`src/rtl/led_rr_arbiter.sv`:
```
// Round-robin arbiter for the shared one-hot LED / 2-to-4 decoder resource.
// Grants last between MIN_HOLD and MAX_HOLD cycles and are separated by one dead cycle.
module led_rr_arbiter #(
    parameter int MIN_HOLD = 4,
    parameter int MAX_HOLD = 64,
    parameter int CNT_W    = 8
) (
    input  logic       clk,
    input  logic       rst,
    input  logic       en,
    input  logic [3:0] req,
    output logic [3:0] gnt,
    output logic [1:0] gnt_idx,
    output logic       gnt_valid,
    output logic       timeout
);

    typedef enum logic [1:0] {
        IDLE,
        GRANT,
        GAP
    } state_t;

    localparam logic [CNT_W-1:0] MIN_CNT = CNT_W'(MIN_HOLD - 1);
    localparam logic [CNT_W-1:0] MAX_CNT = CNT_W'(MAX_HOLD - 1);

    state_t           state;
    logic [CNT_W-1:0] hold_cnt;
    logic [1:0]       last_ptr;

    logic [1:0] winner;
    logic [1:0] cand;
    logic       winner_found;
    logic       owner_req;
    logic       min_reached;
    logic       max_reached;
    logic       release_now;

    // Search starts just after the last owner; k=4 wraps back onto it, so it is ranked last.
    always_comb begin
        winner       = 2'd0;
        cand         = 2'd0;
        winner_found = 1'b0;
        for (int k = 1; k <= 4; k++) begin
            cand = last_ptr + 2'(k);
            if (!winner_found && req[cand]) begin
                winner       = cand;
                winner_found = 1'b1;
            end
        end
    end

    assign owner_req   = req[gnt_idx];
    assign min_reached = (hold_cnt >= MIN_CNT);
    assign max_reached = (hold_cnt == MAX_CNT);
    assign release_now = (!owner_req && min_reached) || max_reached;

    always_ff @(posedge clk) begin
        if (rst) begin
            state     <= IDLE;
            gnt       <= 4'b0000;
            gnt_idx   <= 2'd0;
            gnt_valid <= 1'b0;
            timeout   <= 1'b0;
            hold_cnt  <= '0;
            last_ptr  <= 2'd3;
        end else begin
            timeout <= 1'b0;
            case (state)
                IDLE, GAP: begin
                    if (en && winner_found) begin
                        gnt       <= 4'b0001 << winner;
                        gnt_idx   <= winner;
                        gnt_valid <= 1'b1;
                        hold_cnt  <= '0;
                        last_ptr  <= winner;
                        state     <= GRANT;
                    end else begin
                        state <= IDLE;
                    end
                end
                GRANT: begin
                    // gnt_idx is left alone on release so the decoder select stays stable.
                    if (release_now) begin
                        gnt       <= 4'b0000;
                        gnt_valid <= 1'b0;
                        timeout   <= max_reached && owner_req;
                        state     <= GAP;
                    end else if (!max_reached) begin
                        hold_cnt <= hold_cnt + CNT_W'(1);
                    end
                end
                default: state <= IDLE;
            endcase
        end
    end

endmodule

```
`config.mk`:
```
export PLATFORM = asap7
export DESIGN_NAME = led_rr_arbiter
export DESIGN_NICKNAME = d
export VERILOG_FILES = /design/src/rtl/led_rr_arbiter.sv
export SDC_FILE = /design/constraint.sdc
export NUM_CORES = 1
export LEC_CHECK = 0
export BUFFER_PORTS_ARGS = -buffer_cell BUFx2_ASAP7_75t_R
export CAP_MARGIN = 20
export CORE_AREA = 1.2 1.2 7.1 7.3
export CORNER = WC
export DETAILED_ROUTE_END_ITERATION = 16
export DIE_AREA = 0 0 8.3 8.5
export GPL_TIMING_DRIVEN = 1
export MAX_ROUTING_LAYER = M5
export PLACE_DENSITY_LB_ADDON = 0.3
export SYNTH_ARGS = -nofsm -noshare
export SYNTH_HDL_FRONTEND = slang
export SYNTH_SLANG_ARGS = --single-unit
```
`constraint.sdc`:
```
# times in ps, capacitances in fF
create_clock -name clk -period 450 [get_ports clk]
set_input_delay 90 -clock clk [delete_from_list [all_inputs] [get_ports clk]]
set_output_delay 90 -clock clk [all_outputs]
set_load 5 [all_outputs]
```
==> out/qor.yml, run 1 <==
finish:
  stdcell_area_um2: 19.83
  layout.nets: 164
  area_growth_syn_to_layout_pct: 10.84
  diodes: 0
  drive_gt1_share_pct: 33.97
  layout_commonest_cell: "INVx1"
  multiInputGateArea_um2: 10.28
  regArea_um2: 5.832
  fillCellCount: 176
  mostFrequentLayoutCells: "INVx1 (24), DFFHQNx1 (20), BUFx2 (17)"
place:
  placed_cell_area_um2: 19.54
  io_buffers: 14
  pre_cts_slack_ps: 52.54
  gp_congestion: 0.5181
  hpwlAfterDp_um: 245.1
clock_tree:
  cts-resized-gates: 0
  cts_hold_buffers: 0
  path_clk_slew_ps: 62
  cts_setup_buffers: 0
  cts_max_path_buffers: 2
  h-tree-depth: 1
  cts_tree: "built"
  cts-root-buf: "BUFx2"
  cts_made_buffers: 3
  clk_latency_ps: 72
  cts_sinks: 20
setup_path:
  arrival_ps: 442
  path_class: "register to register"
  r2r_start: "hold_cnt[3]"
  critPathMaxFanout: 6
  crit_start: "hold_cnt[3]"
  start_kind: "register"
  crit_required_ps: 508
  endpoint_kind: "register"
  r2r_slack_ps: 66
  worstRegToRegCells: 5
power:
  p_leak_uw: 0.2263
  power_density_nw_per_um2: 4263
  ir_drop_mv: 2.558
synthesis:
  ys_seq_area_share_pct: 32.60
  synthesis.nets: 153
  yosysUniqueCellTypes: 29
  synth_flop_cell: "DFFHQNx1"
  synth-seq-cells: 20
  async_flop_share_pct: 0
  synth.avg_cell_area_um2: 0.1225
  synth_area_um2: 17.89
  ys_warn_count: 1
  synthCells: 146
route:
  finalWirelength_um: 318
  ant_nets: 0
  via_count: 1265
  vias_per_cell: 6.325
  wl_per_cell_um: 1.590
  dr.pass1.iters: 2
  drt-initial-drc-count: 15
  drc: 0
timing:
  post-route-min-period_ps: 384.0
  fin_ws_ps: 66.03
  rsz0062_at_grt: "no"
  fmax_mhz: 2604
  finalMaxSlewViolations: 0
  tns_ps: 0
  finalCritPeriodShare_pct: 85.33
  setup_viol: 0
  clock_skew_ps: 8.253
  hold_viol: 0
  maxSlewHeadroom_pct: 61.49
  worst_pin_slew_ps: 123.2
grt:
  overflow: 0
  grt_pass1_wl_um: 528
  grt_pass1_vias: 1237
  grt_start_max_net_pins: 13
  grtUsageTotal_pct: 7.789
floorplanning:
  dieArea_um2: 70.55
  initial_core_util_pct: 51.64
  coreArea_um2: 34.64
  fp-row-count: 22
  die_w_um: 8.300
  dieHeight_um: 8.500
  io_pins: 15
hold_path:
  holdCritStartpoint: "rst"
  min_delay_path_depth: 2
  hp-class: "input pin to register"
status:
  status: "complete, no violations"
job:
  drv_cap: 0
[flip-flops by register name (all words and copies together) (netlist names)]
name	cells
last_ptr	2
timeout	1
state	2
gnt_valid	1
gnt_idx	2
hold_cnt	8
gnt	4
[where the power goes]
part / total, uW / switching, uW / internal (uW)
Sequential: 45.6 / 1.74 / 43.8
Combinational: 18.9 / 10.6 / 8.05
Clock: 20.1 / 13.9 / 6.18
[routing by layer]
| metal | vias to the layer above | track usage, % | routed length [um] |
|---|---|---|---|
| M3 | 72 | 12.57 | 161 |
| M7 | - | - | 0 |
| M6 | 0 | - | 0 |
| M2 | 662 | 12.72 | 122 |
| M1 | 519 | - | - |
| M4 | 12 | 2.009 | 26 |
| M5 | 0 | 1.573 | 7 |
[cell families (layout without fill, tap and decap cells)]
| family | count (synthesis) | after routing | share of synthesized area (%) |
|---|---|---|---|
| simple gates | 60 | 60 | 32.36 |
| compound gates | 33 | 33 | 25.10 |
| buf+inv | 33 | 43 | 9.943 |
| flops | 20 | 20 | 32.60 |
[synth_stat cells, types with 2 or more instances]
master / count / area share, %
AND4x1: 2 / 1.1
DFFHQNx1: 20 / 33
AO21x1: 5 / 2.4
AOI21x1: 2 / 1.3
OR4x1: 3 / 1.7
AO32x1: 6 / 3.9
OA21x2: 5 / 2.9
BUFx3: 5 / 2.4
BUFx2: 3 / 1.2
AO31x2: 5 / 6.5
NOR3x1: 2 / 1.8
NAND2x1: 7 / 3.4
AND2x2: 10 / 4.9
OA31x2: 2 / 2.4
OA211x2: 4 / 2.6
AND3x1: 9 / 4.4
OR3x1: 10 / 4.9
OR2x2: 5 / 2.4
NOR2x1: 8 / 3.9
INVx1: 24 / 5.9
[final timing paths]
path / end
setup / recovery: hold_cnt[6]
hold / removal: gnt_valid
setup reg to reg: hold_cnt[6]
hold reg to reg: gnt[3]
[worst max-delay path: stages, from the launching register on]
cell and delay [ps]:
DFFHQNx1 118, OR4x1 75, NOR2x1 33, AO21x2 53, OA21x2 46, AO221x1 44
[area by class of cell]
cell class / instances / area share, %
multi-input combinational: 93 / 51.84
clock buffer: 3 / 1.103
inverter: 25 / 5.662
tap: 44 / 6.471
timing repair buffer: 14 / 5.147
sequential: 20 / 29.41
clock inverter: 1 / 0.3676
[through the flow]
stage	util (%)	instances	hold slack, ps	total power, uW
after global routing	57.24	200	52.69	87.07
after global placement	56.40	196	96.74	65.87
after floorplan	-	146	93.54	63.36
final	57.24	200	54.71	84.53
after CTS	57.24	200	54.57	84.49
after detailed placement	56.40	196	100.0	66.15
No activity file was read; power rests on OpenSTA's default activity.
==> run 2, diff against run 1 <==
==> constraint.sdc (replaced) <==
# times in ps, capacitances in fF
create_clock -name clk -period 445 [get_ports clk]
set_input_delay 89 -clock clk [delete_from_list [all_inputs] [get_ports clk]]
set_output_delay 89 -clock clk [all_outputs]
set_load 5 [all_outputs]
==> run 2 against run 1 <==
  * Clock power fell by 3%
  * Critical path type unchanged
  * Utilization grew 0.21 points
  * Register-to-register slack lost 3 ps
  * Highest routed layer unchanged
  * Sequential cell count stayed put
  * Largest cell class unchanged
  * Critical endpoint unchanged
  * Sequential power rose by 1%
  * Setup slack worse by 3.4 ps
  * Worst hold slack worse by 1.0 ps
  * Clock-buffer cell count is the same
==> out/qor.yml, run 2 (synthesized netlist as in run 1, its figures left out) <==
setup_path:
  worstRegToRegCells: 5
  endpoint_kind: "register"
  crit_start: "hold_cnt[3]"
  crit_required_ps: 501
  r2r_start: "hold_cnt[3]"
  path_class: "register to register"
  critPathMaxFanout: 6
  start_kind: "register"
  r2r_slack_ps: 63
  r2r-end: "hold_cnt[6]"
  arrival_ps: 438
finish:
  area_growth_syn_to_layout_pct: 11.24
  final_core_util_pct: 57.45
  drive_gt1_share_pct: 34.39
  mostFrequentLayoutCells: "INVx1 (24), DFFHQNx1 (20), BUFx2 (18)"
  largest_reg_flops: 8
  regMostFlops: "hold_cnt"
  reg_top3: "hold_cnt (8), gnt (4)"
  fin_cells: 201
  layout_commonest_cell: "INVx1"
  layout.nets: 165
  diodes: 0
timing:
  maxSlewHeadroom_pct: 63.01
  post-route-min-period_ps: 382.4
  tns_ps: 0
  setup_viol: 0
  fin_ws_ps: 62.58
  clock_skew_ps: 7.572
  finalMaxSlewViolations: 0
  finalCritPeriodShare_pct: 85.94
  worst_pin_slew_ps: 118.4
  fmax_mhz: 2615
  rsz0062_at_grt: "no"
  hold_viol: 0
clock_tree:
  cts_made_buffers: 3
  cts_tree: "built"
  cts-resized-gates: 0
  cts_sinks: 20
  cts_max_path_buffers: 2
  clk_latency_ps: 71
  h-tree-depth: 1
  cts-root-buf: "BUFx2"
  cts_setup_buffers: 0
  cts_hold_buffers: 0
  path_clk_slew_ps: 57
place:
  hpwlAfterDp_um: 240.9
  pre_cts_slack_ps: 49.75
  numPlacedInstances: 197
  gp_congestion: 0.5147
  io_buffers: 14
power:
  ir_drop_mv: 2.694
  p_seq_share_pct: 54.5
  p_leak_uw: 0.2278
  p_switching_uw: 25.72
  clock_power_share_pct: 23.0
  combPwrFrac_pct: 22.6
  p_int_uw: 58.61
  switching_share_pct: 30.42
  power_density_nw_per_um2: 4249
route:
  drc: 0
  ant_nets: 0
  dr.pass1.iters: 2
  vias_per_cell: 6.393
  via_count: 1285
  finalWirelength_um: 305
  wl_per_cell_um: 1.517
  drt-initial-drc-count: 30
grt:
  grtUsageTotal_pct: 7.602
  grt_start_max_net_pins: 13
  grt_pass1_wl_um: 510
  grt_pass1_vias: 1224
  overflow: 0
floorplanning:
  io_pins: 15
  dieHeight_um: 8.500
  die_w_um: 8.300
  initial_core_util_pct: 51.64
  dieArea_um2: 70.55
  fp-row-count: 22
  coreArea_um2: 34.64
job:
  drv_cap: 0
hold_path:
  min_delay_path_depth: 2
  hold_end: "gnt_valid"
  hp-class: "input pin to register"
  holdCritStartpoint: "rst"
status:
  status: "complete, no violations"
run 2: final cells by class:
cell class              count  area, um2
fillers                   180      14.74
multi-input cells          93      10.28
flip-flops and latches     20      5.832
well taps                  44      1.283
inverters                  25      1.123
repair buffers             15      1.094
clock buffers               3     0.2187
clock inverters             1    0.07290
run 2: power groups by stage:
stage / registers, uW / logic [uW] / clock network (uW)
floorplan: 47.6 / 16.5 / 0
global placement: 47.8 / 18.8 / 0
detailed placement: 47.9 / 19.0 / 0
CTS: 46.1 / 19.1 / 20.2
global route: 46.2 / 20.0 / 21.3
finish: 46.1 / 19.1 / 19.4
run 2: worst max-delay path: stages (launching register included):
cell	delay [ps]
DFFHQNx1	117
OR4x1	75
NOR2x1	31
AO21x2	53
OA21x2	46
AO221x1	46
run 2: worst max-delay path by stage:
stage / to / cells after the start / slack [ps]
3_5_place_dp: hold_cnt[6] / 6 / 50
6_report: hold_cnt[6] / 5 / 63
3_3_place_gp: hold_cnt[2] / 6 / 54
2_1_floorplan: hold_cnt[0] / 6 / 73
5_1_grt: hold_cnt[6] / 5 / 53
4_1_cts: hold_cnt[6] / 5 / 64
run 2: metrics by stage:
stage	hold WS [ps]	total power (uW)	cell area, um2
global route	51.70	87.56	19.90
detailed placement	97.11	66.83	19.61
finish	53.68	84.55	19.90
global placement	96.66	66.60	19.61
CTS	51.63	85.29	19.90
floorplan	93.54	64.07	17.89
run 2: metal layers:
metal	part of all wire (%)	track usage (%)	up-vias	wire [um]
M2	39	11.49	689	118
M4	8.2	1.773	10	25
M7	0	-	-	0
M3	50	12.48	65	151
M5	3.3	2.580	0	10
M1	-	-	521	-
M6	0	-	0	0
==> run 3, diff against run 2 <==
==> constraint.sdc (replaced) <==
# times in ps, capacitances in fF
create_clock -name clk -period 445 [get_ports clk]
set_input_delay 44.5 -clock clk [delete_from_list [all_inputs] [get_ports clk]]
set_output_delay 44.5 -clock clk [all_outputs]
set_load 5 [all_outputs]
==> run 3 against run 2 <==
  * Setup slack better by 4.9 ps
  * Utilization fell by 0.42 points
  * Via count decreased by 2.6%
  * First-iteration DRC count grew 40%
  * Critical path type unchanged
==> out/qor.yml, run 3 (synthesized netlist as in run 1, its figures left out) <==
route:
  drc: 0
  dr.pass1.iters: 4
  wl_per_cell_um: 1.538
  finalWirelength_um: 306
  ant_nets: 0
  vias_per_cell: 6.291
  via_count: 1252
  drt-initial-drc-count: 42
timing:
  rsz0062_at_grt: "no"
  fmax_mhz: 2649
  post-route-min-period_ps: 377.5
  finalMaxSlewViolations: 0
  clock_skew_ps: 5.768
  setup_viol: 0
  fin_ws_ps: 67.48
  worst_pin_slew_ps: 122.8
  tns_ps: 0
  finalCritPeriodShare_pct: 84.84
  hold_viol: 0
  maxSlewHeadroom_pct: 61.61
power:
  p_leak_uw: 0.2252
  ir_drop_mv: 3.014
  power_density_nw_per_um2: 4185
  power_uw: 82.69
hold_path:
  hp-class: "input pin to register"
  min_delay_path_depth: 2
place:
  placed_cell_area_um2: 19.54
  pre_cts_slack_ps: 71.43
  hpwlAfterDp_um: 239.9
  io_buffers: 14
  gp_congestion: 0.5152
clock_tree:
  cts_setup_buffers: 0
  cts_made_buffers: 3
  cts-resized-gates: 0
  cts-root-buf: "BUFx2"
  cts_sinks: 20
  h-tree-depth: 1
  cts_tree: "built"
  cts_max_path_buffers: 2
  clk_latency_ps: 68
  path_clk_slew_ps: 52
  cts_hold_buffers: 0
floorplanning:
  fp-row-count: 22
  io_pins: 15
  dieHeight_um: 8.500
  dieArea_um2: 70.55
  coreArea_um2: 34.64
  initial_core_util_pct: 51.64
  die_w_um: 8.300
finish:
  layout.nets: 164
  regMostFlops: "hold_cnt"
  multiInputGateArea_um2: 10.28
  diodes: 0
  area_growth_syn_to_layout_pct: 10.43
  stdcell_area_um2: 19.76
  fillCellCount: 187
  regArea_um2: 5.832
  reg_top3: "hold_cnt (8), gnt (4)"
  layout_commonest_cell: "INVx1"
  drive_gt1_share_pct: 33.55
  final_core_util_pct: 57.03
  mostFrequentLayoutCells: "INVx1 (24), DFFHQNx1 (20), BUFx2 (17)"
  largest_reg_flops: 8
grt:
  grt_pass1_wl_um: 516
  grt_pass1_vias: 1246
  grt_start_max_net_pins: 12
  overflow: 0
  grtUsageTotal_pct: 7.501
status:
  status: "complete, no violations"
setup_path:
  arrival_ps: 431
  critPathMaxFanout: 6
  path_class: "register to register"
  start_kind: "register"
  worstRegToRegCells: 5
  crit_required_ps: 498
  endpoint_kind: "register"
job:
  drv_cap: 0
[run 3: area by class of cell]
| type | count | area share (%) |
|---|---|---|
| timing repair buffer | 14 | 5.166 |
| sequential | 20 | 29.52 |
| clock buffer | 3 | 1.107 |
| inverter | 25 | 5.683 |
| multi-input combinational | 93 | 52.03 |
| tap | 44 | 6.494 |
[run 3: final timing paths]
check / from / end / slack (ps)
max reg2reg: hold_cnt[3] / hold_cnt[6] / 67
min: rst / gnt_valid / 12
max: hold_cnt[3] / hold_cnt[6] / 67
min reg2reg: gnt_valid / gnt_valid / 97
[run 3: metrics by stage]
step,cells,hold slack [ps]
finish,199,12.28
global route,199,11.26
CTS,199,12.39
detailed placement,196,94.23
global placement,196,92.01
floorplan,146,74.54
[run 3: where the power goes]
part	switching, uW	internal (uW)	total, uW	leakage, uW
combinational	10.8	8.14	19.1	0.169
sequential	1.66	44.2	45.9	0.0535
clock	12.2	5.47	17.7	0.00283
[run 3: routing by layer]
metal / up-vias / track usage, % / wire length [um] / part of all wire, %
M1: 518 / - / - / -
M2: 664 / 12.45 / 120 / 39
M3: 60 / 11.96 / 153 / 50
M4: 10 / 1.773 / 24 / 7.8
M5: 0 / 1.636 / 8 / 2.6
M6: 0 / - / 0 / 0
M7: - / - / 0 / 0
[run 3: worst max-delay path: stages (launching register included)]
cell      delay, ps
DFFHQNx1        115
OR4x1            75
NOR2x1           32
AO21x2           52
OA21x2           45
AO221x1          44
